===== src/rtl/i2c_bus_arbiter.sv =====
// ---------------------------------------------------------------------------
// i2c_bus_arbiter
//
// Shares one low-level I2C master between two command requesters. Requests
// are arbitrated round-robin. The winning command is latched onto the master
// command bus, and a one-cycle start pulse is issued. The arbiter then waits
// for a rising edge on the master's done level. Completion is returned to the
// owner as a one-cycle ack, with read data and an error flag. Illegal commands
// and master timeouts complete with err = 1.
//
// Ports
//   clock                      : single clock; all logic on posedge
//   rst                        : synchronous active-high reset
//   req0/1                     : request levels, fields stable until ack
//   dev_addr0/1, reg_addr0/1   : 7-bit device / 8-bit register address
//   num_bytes0/1, write0/1     : transfer length and direction (1 = write)
//   wdata0/1                   : write payload, byte k at [8k+7:8k]
//   ack0/1                     : one-cycle completion pulse to the owner
//   err                        : valid with ack; timeout or illegal command
//   rdata                      : read data, held until the next ack
//   busy                       : high whenever not idle
//   owner                      : current or last granted requester
//   m_disable, m_start         : master control (m_start is `communicate`)
//   m_dev_addr .. m_wdata      : latched command towards the master
//   m_done, m_rdata            : master done level and read data
// ---------------------------------------------------------------------------
module i2c_bus_arbiter #(
  parameter int MAX_BYTES = 6,
  parameter int TIMEOUT   = 4095
) (
  input  logic                   clock,
  input  logic                   rst,
  input  logic                   req0,
  input  logic                   req1,
  input  logic [6:0]             dev_addr0,
  input  logic [6:0]             dev_addr1,
  input  logic [7:0]             reg_addr0,
  input  logic [7:0]             reg_addr1,
  input  logic [3:0]             num_bytes0,
  input  logic [3:0]             num_bytes1,
  input  logic                   write0,
  input  logic                   write1,
  input  logic [8*MAX_BYTES-1:0] wdata0,
  input  logic [8*MAX_BYTES-1:0] wdata1,
  output logic                   ack0,
  output logic                   ack1,
  output logic                   err,
  output logic [8*MAX_BYTES-1:0] rdata,
  output logic                   busy,
  output logic                   owner,
  output logic                   m_disable,
  output logic                   m_start,
  output logic [6:0]             m_dev_addr,
  output logic [7:0]             m_addr,
  output logic [3:0]             m_num_bytes,
  output logic                   m_write,
  output logic [8*MAX_BYTES-1:0] m_wdata,
  input  logic                   m_done,
  input  logic [8*MAX_BYTES-1:0] m_rdata
);

  localparam int DW = 8 * MAX_BYTES;
  localparam int CW = $clog2(TIMEOUT + 1);

  localparam logic [3:0]    MAX_NUM = 4'(MAX_BYTES);
  localparam logic [CW-1:0] TO_VAL  = CW'(TIMEOUT);
  localparam logic [CW-1:0] CNT_ONE = CW'(1);

  typedef enum logic [1:0] {
    IDLE   = 2'd0,
    ISSUE  = 2'd1,
    WAIT   = 2'd2,
    FINISH = 2'd3
  } state_t;

  state_t        state;
  logic          last_owner;
  logic          m_done_q;
  logic [CW-1:0] count;

  // Grant selection and the selected requester's command fields.
  logic          grant_valid;
  logic          grant_idx;
  logic [6:0]    sel_dev;
  logic [7:0]    sel_reg;
  logic [3:0]    sel_num;
  logic          sel_write;
  logic [DW-1:0] sel_wdata;
  logic          sel_illegal;
  logic          done_edge;
  logic          timed_out;

  // Round-robin choice: on a tie the requester that did not own last wins.
  always_comb begin
    grant_valid = req0 | req1;
    grant_idx   = 1'b0;
    if (req0 && req1) begin
      grant_idx = ~last_owner;
    end else if (req1) begin
      grant_idx = 1'b1;
    end else begin
      grant_idx = 1'b0;
    end
  end

  // Mux the grantee's fields and classify the command.
  always_comb begin
    sel_dev   = dev_addr0;
    sel_reg   = reg_addr0;
    sel_num   = num_bytes0;
    sel_write = write0;
    sel_wdata = wdata0;
    if (grant_idx) begin
      sel_dev   = dev_addr1;
      sel_reg   = reg_addr1;
      sel_num   = num_bytes1;
      sel_write = write1;
      sel_wdata = wdata1;
    end else begin
      sel_dev   = dev_addr0;
      sel_reg   = reg_addr0;
      sel_num   = num_bytes0;
      sel_write = write0;
      sel_wdata = wdata0;
    end
    // Too long for the data bus, or a read of nothing.
    sel_illegal = (sel_num > MAX_NUM) || (!sel_write && (sel_num == 4'd0));
  end

  // Only a fresh rising edge of done counts; a level left high is ignored.
  assign done_edge = m_done & ~m_done_q;
  assign timed_out = (count == TO_VAL);

  // Arbiter FSM with all outputs registered.
  always_ff @(posedge clock) begin
    if (rst) begin
      state       <= IDLE;
      last_owner  <= 1'b1;
      m_done_q    <= 1'b0;
      count       <= '0;
      ack0        <= 1'b0;
      ack1        <= 1'b0;
      err         <= 1'b0;
      rdata       <= '0;
      busy        <= 1'b0;
      owner       <= 1'b0;
      m_disable   <= 1'b1;
      m_start     <= 1'b0;
      m_dev_addr  <= 7'd0;
      m_addr      <= 8'd0;
      m_num_bytes <= 4'd0;
      m_write     <= 1'b0;
      m_wdata     <= '0;
    end else begin
      m_done_q <= m_done;
      case (state)
        IDLE: begin
          ack0      <= 1'b0;
          ack1      <= 1'b0;
          err       <= 1'b0;
          m_start   <= 1'b0;
          m_disable <= 1'b1;
          if (grant_valid) begin
            owner       <= grant_idx;
            busy        <= 1'b1;
            m_dev_addr  <= sel_dev;
            m_addr      <= sel_reg;
            m_num_bytes <= sel_num;
            m_write     <= sel_write;
            m_wdata     <= sel_wdata;
            if (sel_illegal) begin
              // Never reaches the master: complete with error next cycle.
              state <= FINISH;
              err   <= 1'b1;
              ack0  <= ~grant_idx;
              ack1  <= grant_idx;
            end else begin
              state     <= ISSUE;
              m_start   <= 1'b1;
              m_disable <= 1'b0;
            end
          end else begin
            busy <= 1'b0;
          end
        end

        ISSUE: begin
          m_start <= 1'b0;
          count   <= '0;
          state   <= WAIT;
        end

        WAIT: begin
          // Done is checked first so it wins over a simultaneous timeout.
          if (done_edge) begin
            if (!m_write) begin
              rdata <= m_rdata;
            end
            err       <= 1'b0;
            ack0      <= ~owner;
            ack1      <= owner;
            m_disable <= 1'b1;
            state     <= FINISH;
          end else if (timed_out) begin
            err       <= 1'b1;
            ack0      <= ~owner;
            ack1      <= owner;
            m_disable <= 1'b1;
            state     <= FINISH;
          end else begin
            count <= count + CNT_ONE;
          end
        end

        FINISH: begin
          ack0       <= 1'b0;
          ack1       <= 1'b0;
          err        <= 1'b0;
          busy       <= 1'b0;
          m_disable  <= 1'b1;
          last_owner <= owner;
          state      <= IDLE;
        end

        default: begin
          ack0      <= 1'b0;
          ack1      <= 1'b0;
          err       <= 1'b0;
          busy      <= 1'b0;
          m_start   <= 1'b0;
          m_disable <= 1'b1;
          state     <= IDLE;
        end
      endcase
    end
  end

endmodule


===== config.mk =====
export PLATFORM = asap7
export DESIGN_NAME = i2c_bus_arbiter
export DESIGN_NICKNAME = d
export VERILOG_FILES = /design/src/rtl/i2c_bus_arbiter.sv
export SDC_FILE = /design/constraint.sdc
export NUM_CORES = 1
export LEC_CHECK = 0
export ABC_AREA = 1
export ABC_CLOCK_PERIOD_IN_PS = 345
export BUFFER_PORTS_ARGS = -buffer_cell BUFx2_ASAP7_75t_R
export CAP_MARGIN = 30
export CORE_MARGIN = 2.5
export CORE_UTILIZATION = 50
export CORNER = TC
export DETAILED_ROUTE_END_ITERATION = 10
export GPL_ROUTABILITY_DRIVEN = 0
export GPL_TIMING_DRIVEN = 0
export PLACE_DENSITY = 0.86
export SLEW_MARGIN = 20
export SYNTH_ARGS = -nofsm -noshare
export SYNTH_HDL_FRONTEND = slang
export SYNTH_SLANG_ARGS = --single-unit

===== constraint.sdc =====
# times in ps, capacitances in fF
create_clock -name clock -period 345 [get_ports clock]
set_input_delay 51.75 -clock clock [delete_from_list [all_inputs] [get_ports clock]]
set_output_delay 51.75 -clock clock [all_outputs]
set_load 2 [all_outputs]

==> out/qor.yml, run 1 <==
ios: 312
yosysMostFrequentCell: "INVx1"
via_per_inst: 6.24
comb_power_share: 0.323
synth_cell_types: 25
swShare: 0.296
switchingPower_uw: 532
p_seq_frac: 0.353
synthTopCellsByCount: "INVx1 (200), OA21x2 (195), DFFHQNx1 (139), NOR2x1 (92), NAND2x1 (83)"
criticalPathCategory: "reg2reg"
rows: 52
endpoint_kind: "flip-flop"
yosys.area.top_type: "DFFHQNx1"
arrival_ps: 390
syn_area_per_cell_um2: 0.116
routedWlPerCell_um: 2.28
leakage_nw: 128
ys.flop_type: "DFFHQNx1"
slew_headroom: 0.758
clock_latency_ps: 82
setup_viol: 0
ys_warn_count: 1
drt_pass1_iterations: 4
fin_crit_ps: 322
synthCells: 895
cts_hold_buf: 2
dp_slack_ps: 23.5
nNetsFinal: 1416
clock_power_share: 0.324
drt_iter0_markers: 119
synth_area_leaders: "DFFHQNx1 (39%), OA21x2 (19%), INVx1 (8.4%), NOR2x1 (7.7%), NAND2x1 (7.0%)"
final.fill_count: 1083
maxSlewViolCount: 0
fin_worst_skew_ps: 4.67
cts_buffers: 17
place.port_buffers: 311
vdd_drop_max_v: 0.00468
drive_above_1_share: 0.538
seq_area_frac_synth: 0.389
gr-usage-all-layers: 0.0948
synth.cell_area_um2: 104
multiInputGateArea_um2: 50.4
drv_cap: 0
grt-ovfl-total: 0
worstPathMaxFanout: 10
fin_tns_setup_ps: 0
yosys.area.top_type_share: 0.389
hold_class: "in2reg"
initial_utilization: 0.516
synth-seq-cells: 139
die_area_um2: 377
outcome: "finished, final reports clean"
layout_setup_ws_ps: 23.2
rsz0062_at_grt: "no"
crit_required_ps: 414
grt_pass1_wl_um: 4520
cts_buffer_depth: 2
die_h_um: 19.4
vias: 8383
core_um2: 202
cts_tree: "done"
max_freq_ghz: 3.11
grt_pass1_vias: 8053
intPower_mw: 1.26
max_slew.worst_pin.slew_ps: 77.4
grt_max_degree: 17
wirelength_um: 3070
syn_nets: 1084
htree_levels: 4
cts.repair.resized: 0
syn2layout_area_growth_pct: 31.2
die_w_um: 19.4
cts.sink_count: 139
startpoint_type: "flip-flop"
synth-async-reset-ratio: 0
diodes: 0
fin_crit_sh: 0.933
powerDensity_mw_per_mm2: 13200
cts_root_buf: "BUFx4"
dpl.hpwl_um: 2590
postCtsSetupBuffers: 0
final-seq-area_um2: 40.5
drc: 0
finalHoldViolations: 0
clk_pin_slew_ps: 15
hold_slack_ps: 3.44
ant_nets: 0
-- power groups by stage --
| stage | Combinational [mW] | Clock [mW] | Sequential, mW |
|---|---|---|---|
| after floorplan | 0.431 | 0 | 0.644 |
| after global placement | 0.579 | 0 | 0.648 |
| after detailed placement | 0.583 | 0 | 0.649 |
| after CTS | 0.586 | 0.588 | 0.635 |
| after global routing | 0.609 | 0.603 | 0.637 |
| final | 0.580 | 0.583 | 0.634 |
-- per-stage QoR --
step | util | power [mW] | instance area (um2) | cells
2_1_floorplan | - | 1.07 | 104 | 895
3_3_place_gp | 0.644 | 1.23 | 130 | 1310
3_5_place_dp | 0.644 | 1.23 | 130 | 1310
4_1_cts | 0.677 | 1.81 | 137 | 1343
5_1_grt | 0.677 | 1.85 | 137 | 1343
6_report | 0.677 | 1.80 | 137 | 1343
-- sequential cells by signal, summed over array words and instances (netlist names) --
signal	flops
ack0	1
m_disable	1
owner	1
m_done_q	1
last_owner	1
m_write	1
count	12
busy	1
state	2
m_wdata	48
m_num_bytes	4
m_addr	8
rdata	48
err	1
m_dev_addr	7
m_start	1
ack1	1
-- metal layers --
| metal | share of wire | vias to the layer above | track usage | routed length, um |
|---|---|---|---|---|
| M1 | - | 3452 | - | - |
| M2 | 0.34 | 4203 | 0.181 | 1050 |
| M3 | 0.37 | 605 | 0.149 | 1130 |
| M4 | 0.22 | 121 | 0.102 | 674 |
| M5 | 0.071 | 2 | 0.0445 | 218 |
| M6 | 0 | 0 | 0 | 0 |
| M7 | 0 | - | 0 | 0 |
-- cell usage in the layout (no fill, tap or decap), drive strengths merged, types with 5 or more instances in the layout --
cell type,count
BUF,397
INV,205
OA21,195
DFFHQN,139
NOR2,96
NAND2,85
OA211,48
AOI21,21
OAI21,18
AO21,9
AND2,8
AND3,5
-- layout make-up --
cell class / instances / area share
Clock buffer: 28 / 0.0465
Tap cell: 104 / 0.0222
Clock inverter: 3 / 0.00192
Timing Repair Buffer: 313 / 0.167
Sequential cell: 139 / 0.297
Inverter: 202 / 0.0650
Buffer: 56 / 0.0315
Multi-Input combinational cell: 498 / 0.369
-- critical path, stage by stage, from the launching register on --
cell and delay, ps:
DFFHQNx1 71, INVx1 24, NOR2x2 30, INVx3 25, AO21x1 32, INVx2 16
OAI21x1 23, NAND2x2 22, BUFx6f 27, NOR2x1 18, NOR2x2 13
-- worst paths after layout --
kind | startpoint | endpoint | slack, ps | cells after the start
worst max register to register | state[0]$_SDFFE_PP0P_ | count[3]$_SDFFE_PP0P_ | 23 | 10
worst min register to register | m_num_bytes[1]$_SDFFE_PP0P_ | m_num_bytes[1]$_SDFFE_PP0P_ | 67 | 2
worst min-delay path | rst | m_num_bytes[2]$_SDFFE_PP0P_ | 3 | 3
worst max-delay path | state[0]$_SDFFE_PP0P_ | count[3]$_SDFFE_PP0P_ | 23 | 10
-- cell families after synthesis --
kind of cell | synth area share
DFF | 0.389
AOI/OAI and AO/OA | 0.296
and+or+nand+nor | 0.183
xor gates and xnor gates | 0.00462
buffers and inverters | 0.127
No activity file was read; power rests on OpenSTA's default activity.
==> run 2, diff against run 1 <==
--- a/config.mk
+++ b/config.mk
@@ -14,8 +14,9 @@
 export CORNER = TC
 export DETAILED_ROUTE_END_ITERATION = 10
 export GPL_ROUTABILITY_DRIVEN = 0
-export GPL_TIMING_DRIVEN = 0
+export GPL_TIMING_DRIVEN = 1
 export PLACE_DENSITY = 0.86
+export SETUP_SLACK_MARGIN = 40.0
 export SLEW_MARGIN = 20
 export SYNTH_ARGS = -nofsm -noshare
 export SYNTH_HDL_FRONTEND = slang
==> run 2 against run 1 <==
Critical path depth decreased by 3. Sequential power about the same. Core utilization decreased by 1.1 points. Clock power decreased by 17%. Worst setup slack improved by 30 ps. Non-clock buffer count decreased by 28. Critical path type unchanged. Critical endpoint is now m_wdata[21]$_SDFFE_PP0P_.
==> out/qor.yml, run 2 (synthesis gave the netlist of run 1 again) <==
ios: 312
outcome: "finished, final reports clean"
syn2layout_area_growth_pct: 29.1
cts_tree: "done"
worstPathMaxFanout: 29
reg_top3: "m_wdata: 48 flops, rdata: 48 flops, count: 12 flops"
place.port_buffers: 311
core_um2: 202
cts_buffers: 17
top_usage_layer: "M2"
total_power_mw: 1.70
max_slew.worst_pin.slew_ps: 96.0
hold_class: "in2reg"
use_m2: 0.170
drv_cap: 0
grt_pass1_wl_um: 4310
grt-ovfl-total: 0
drt_pass1_iterations: 4
vias: 8273
maxSlewViolCount: 0
multiInputGateArea_um2: 50.4
die_h_um: 19.4
fin_tns_setup_ps: 0
layout.cells.most_common: "BUFx2"
powerDensity_mw_per_mm2: 12700
clock_latency_ps: 83
dpl.hpwl_um: 2390
vdd_drop_max_v: 0.00440
grtUsagem3: 0.138
grt_pass1_vias: 7894
routedWlPerCell_um: 2.21
p_seq_frac: 0.373
leakage_nw: 127
rows: 52
gr-usage-all-layers: 0.0904
clk_pin_slew_ps: 15
die_w_um: 19.4
diodes: 0
r2r_setup_slack_ps: 53
setup_viol: 0
crit_required_ps: 414
switchingPower_uw: 525
cts.sink_count: 139
drc: 0
initial_utilization: 0.516
nNetsFinal: 1388
drt_iter0_markers: 234
endpoint_kind: "flip-flop"
ant_nets: 0
startpoint_type: "flip-flop"
grt_max_degree: 97
max_freq_ghz: 3.42
drive_above_1_share: 0.530
clock_power_share: 0.285
slew_headroom: 0.700
htree_levels: 4
grt_use_m4: 0.100
rsz0062_at_grt: "no"
arrival_ps: 361
die_area_um2: 377
final-seq-area_um2: 40.6
hold_slack_ps: 6.37
comb_power_share: 0.342
fin_worst_skew_ps: 5.11
layout_common_cells: "BUFx2 (313), INVx1 (198), OA21x2 (195), DFFHQNx1 (137), NOR2x1 (92)"
via_per_inst: 6.30
cts_root_buf: "BUFx4"
wirelength_um: 2910
finalHoldViolations: 0
criticalPathCategory: "reg2reg"
intPower_mw: 1.18
swShare: 0.309
cts_buffer_depth: 2
fin_crit_sh: 0.847
fin_crit_ps: 292
final.fill_count: 1063
## run 2: cell types whose count changed in the layout (fill, tap and decap cells not counted)
cell      previous run  this run
INVx2                1         2
BUFx6f               3        10
BUFx2              366       313
DFFHQNx1           139       137
INVx3                3         8
BUFx4f               5         2
BUFx24               5         3
INVx5                0         2
BUFx3                0        17
DFFHQNx2             0         2
INVx1              200       198
INVx6                1         0
## run 2: power by group through the flow
stage               sequential (mW)  clock (mW)  combinational, mW
finish                        0.634       0.485              0.581
global route                  0.637       0.507              0.611
CTS                           0.634       0.491              0.584
detailed placement            0.648           0              0.576
global placement              0.647           0              0.573
floorplan                     0.644           0              0.431
## run 2: routing by layer
| metal | up-vias | wire length [um] | share of wire |
|---|---|---|---|
| M7 | - | 0 | 0 |
| M6 | 0 | 0 | 0 |
| M5 | 2 | 222 | 0.076 |
| M4 | 126 | 668 | 0.23 |
| M3 | 601 | 1060 | 0.36 |
| M2 | 4149 | 959 | 0.33 |
| M1 | 3395 | - | - |
## run 2: area by class of cell
cell class,count,share of cell area
clock inverters,8,0.00477
inverters,202,0.0664
multi-input cells,498,0.375
clock buffers,22,0.0348
well taps,104,0.0226
repair buffers,341,0.195
flip-flops and latches,139,0.302
## run 2: worst max-delay path, cell delays in order, from the launching register on
cell and delay, ps:
DFFHQNx2 70, INVx2 21, NOR2x1 23, AND2x2 42
BUFx6f 40, OA21x2 29, OA21x2 21, OA21x2 21
## run 2: what timing repair did
item	4_1_cts	5_1_grt
endpoints found under the hold margin	2	0
pin swaps	1	1
setup buffers	2	5
hold buffers	2	0
resized for setup	1	2
setup endpoints to repair	13	23
gates cloned	0	0
## run 2: stage by stage
step / area (um2) / setup slack [ps] / util / std cells
final: 134 / 52.8 / 0.666 / 1314
after global routing: 134 / 40.0 / 0.666 / 1314
after CTS: 134 / 43.5 / 0.664 / 1309
after detailed placement: 128 / 27.1 / 0.635 / 1275
after global placement: 128 / 31.4 / 0.635 / 1275
after floorplan: 104 / 48.5 / - / 895
## run 2: path summary, 6_finish.rpt
kind,depth (start not counted),to,start
max,7,m_wdata[21]$_SDFFE_PP0P_,state[1]$_SDFFE_PP0P_
min,4,count[10]$_SDFFE_PP0P_,rst
max reg2reg,7,m_wdata[21]$_SDFFE_PP0P_,state[1]$_SDFFE_PP0P_
min reg2reg,2,m_num_bytes[3]$_SDFFE_PP0P_,m_num_bytes[3]$_SDFFE_PP0P_
==> run 3, diff against run 2 <==
--- a/config.mk
+++ b/config.mk
@@ -5,17 +5,17 @@
 export SDC_FILE = /design/constraint.sdc
 export NUM_CORES = 1
 export LEC_CHECK = 0
-export ABC_AREA = 1
-export ABC_CLOCK_PERIOD_IN_PS = 345
+export ABC_AREA = 0
+export ABC_CLOCK_PERIOD_IN_PS = 240
 export BUFFER_PORTS_ARGS = -buffer_cell BUFx2_ASAP7_75t_R
 export CAP_MARGIN = 30
 export CORE_MARGIN = 2.5
-export CORE_UTILIZATION = 50
+export CORE_UTILIZATION = 45
 export CORNER = TC
 export DETAILED_ROUTE_END_ITERATION = 10
 export GPL_ROUTABILITY_DRIVEN = 0
 export GPL_TIMING_DRIVEN = 1
-export PLACE_DENSITY = 0.86
+export PLACE_DENSITY = 0.83
 export SETUP_SLACK_MARGIN = 40.0
 export SLEW_MARGIN = 20
 export SYNTH_ARGS = -nofsm -noshare
==> constraint.sdc (replaced) <==
# times in ps, capacitances in fF
create_clock -name clock -period 240 [get_ports clock]
set_input_delay 36 -clock clock [delete_from_list [all_inputs] [get_ports clock]]
set_output_delay 36 -clock clock [all_outputs]
set_load 2 [all_outputs]
==> run 3 against run 2 <==
The flow now finishes with violations (setup timing). Sequential power increased by 29%. Clock power increased by 69%. Worst setup slack got worse by 71 ps. Fmax increased by 13%. Global-route usage increased by 0.89 points. Count of clock-buffer cells in the layout increased by 5. Largest cell class unchanged.
==> out/qor.yml, run 3 <==
fin_worst_skew_ps: 5.26
worstPathCellList: "OA21x2 > BUFx10 > AND2x2 > AO21x1 > OA211x2"
hold_slack_ps: 1.69
cpPeakStageDelay_ps: 68
drc: 0
drive_above_1_share: 0.594
crit_path_top_delay_cell: "DFFHQNx1"
hold_depth: 4
vias: 9914
synth_area_leaders: "DFFHQNx1 (41%), AO21x1 (18%), OA211x2 (15%), AND2x2 (6.4%), INVx1 (6.4%)"
fin_util: 0.706
m4_length_um: 726
die_h_um: 19.8
r2r_start: "last_owner$_SDFFE_PP1P_"
worstPathMaxFanout: 36
rows: 53
ios: 312
cts_root_buf: "BUFx4"
routedWlPerCell_um: 2.57
dpl.hpwl_um: 2480
yosys.area.top_type_share: 0.414
synthTopCellsByCount: "AO21x1 (200), INVx1 (143), DFFHQNx1 (139), OA211x2 (122), AND2x2 (72)"
fin_crit_ps: 258
synth-seq-cells: 139
layout_common_cells: "BUFx2 (413), AO21x1 (200), DFFHQNx1 (138), INVx1 (137), OA211x2 (122)"
ys_warn_count: 1
crit_required_ps: 315
vdd_drop_max_v: 0.00643
ff2ff_path_depth: 5
synthCells: 825
path_depth: 5
diodes: 0
max_slew.worst_pin.slew_ps: 82.0
whs_endpoint: "m_num_bytes[1]$_SDFFE_PP0P_"
fin_crit_sh: 1.08
die_area_um2: 390
r2r-end: "m_wdata[47]$_SDFFE_PP0P_"
final.fill_count: 979
gr-usage-all-layers: 0.0992
setup_viol: 49
path_buf_inv: 1
syn_area_per_cell_um2: 0.119
layout_setup_ws_ps: -18.2
wirelength_um: 3630
slew_headroom: 0.744
placed_area_um2: 126
criticalPathCategory: "reg2reg"
synth-async-reset-ratio: 0
cts_buffer_depth: 2
hold_path.startpoint: "num_bytes0[1]"
setup.worst_path.start: "last_owner$_SDFFE_PP1P_"
cts_tree: "done"
core_um2: 210
clk_pin_slew_ps: 16
clock_latency_ps: 84
finalHoldViolations: 0
outcome: "complete, but fails checks"
grt_max_degree: 55
r2r_setup_slack_ps: -18
cts.sink_count: 139
max_freq_ghz: 3.87
drt_pass1_iterations: 4
m3_wirelength_um: 1570
initial_utilization: 0.466
final_cell_count_no_fill: 1415
synth_cell_types: 27
violations: "setup timing"
layout.cells.most_common: "BUFx2"
ant_nets: 0
multiInputGateArea_um2: 48.4
seq_area_frac_synth: 0.414
leakage_nw: 152
drt_iter0_markers: 314
maxSlewViolCount: 0
yosys.area.top_type: "DFFHQNx1"
powerDensity_mw_per_mm2: 16000
final-seq-area_um2: 40.5
grt_pass1_vias: 8610
place.port_buffers: 311
hold_class: "in2reg"
nNetsFinal: 1486
reg_top3: "m_wdata: 48 flops, rdata: 48 flops, count: 12 flops"
grt_pass1_wl_um: 4880
syn_nets: 1014
ys.flop_type: "DFFHQNx1"
fin_area_um2: 148
endpoint_kind: "flip-flop"
rsz0062_at_grt: "yes"
arrival_ps: 334
wirelength_m2_um: 1100
drv_cap: 0
die_w_um: 19.8
cts_buffers: 17
htree_levels: 4
startpoint_type: "flip-flop"
yosysMostFrequentCell: "AO21x1"
cp_top_family: "compound AO/OA/AOI/OAI gates"
syn2layout_area_growth_pct: 51.4
grt-ovfl-total: 0
synth.cell_area_um2: 97.9
dp.cells: 1225
via_per_inst: 7.01
==> run 3: cell count changes in the layout (fill, tap and decap cells not counted), moves of 74 or more <==
cell,delta
OA211x2,+74
NAND2x1,-78
BUFx2,+100
OA21x2,-185
AO21x1,+191
NOR2x1,-85
==> run 3: worst max-delay path by stage <==
stage | end | slack, ps
after floorplan | count[10]$_SDFFE_PP0P_ | -10
after global placement | count[6]$_SDFFE_PP0P_ | -2
after detailed placement | count[6]$_SDFFE_PP0P_ | -7
after CTS | state[1]$_SDFFE_PP0P_ | -0.6
after global routing | m_addr[7]$_SDFFE_PP0P_ | -15
final | m_wdata[47]$_SDFFE_PP0P_ | -18
==> run 3: layer usage <==
metal / share of wire / global-route usage / vias up
M1: - / - / 3748
M6: 0 / 0 / 0
M7: 0 / 0 / -
M5: 0.063 / 0.0410 / 2
M2: 0.30 / 0.193 / 5066
M4: 0.20 / 0.0821 / 149
M3: 0.43 / 0.176 / 949
==> run 3: kinds of logic after synthesis <==
logic type             share of synthesized area
AOI/OAI and AO/OA                          0.361
buffers and inverters                      0.119
DFF                                        0.414
and+or+nand+nor                            0.106
==> run 3: stage by stage <==
stage	power (mW)	setup TNS (ps)	setup WS (ps)
CTS	2.31	-0.840	-0.593
finish	2.37	-319	-18.2
global placement	1.45	-3.31	-1.92
global route	2.42	-583	-15.3
detailed placement	1.46	-17.9	-7.22
floorplan	1.29	-10.8	-9.57
==> run 3: area by class of cell <==
type,instances,share of cell area
Clock inverter,4,0.00236
Sequential cell,139,0.273
Inverter,145,0.0439
Clock buffer,27,0.0404
Timing Repair Buffer,522,0.293
Tap cell,106,0.0208
Multi-Input combinational cell,472,0.326
==> run 3: power breakdown <==
part / switching (mW) / leakage (nW) / internal (mW)
Combinational: 0.324 / 111 / 0.402
Clock: 0.287 / 9.50 / 0.532
Sequential: 0.0232 / 31.2 / 0.798
Total: 0.634 / 152 / 1.73
==> run 3: tightest hold or removal path, delay by kind of cell <==
kind / cells / cell delay, ps
buffers and inverters: 1 / 18
AND/OR/NAND/NOR: 1 / 9
AO/OA/AOI/OAI: 2 / 35
==> run 3: repair_timing <==
item | 4_1_cts | 5_1_grt
setup buffers | 18 | 3
hold endpoints to repair | 54 | 59
gates cloned | 3 | 7
gates resized for setup | 29 | 67
setup endpoints to repair | 260 | 261
hold buffers | 69 | 59
pin swaps | 68 | 26
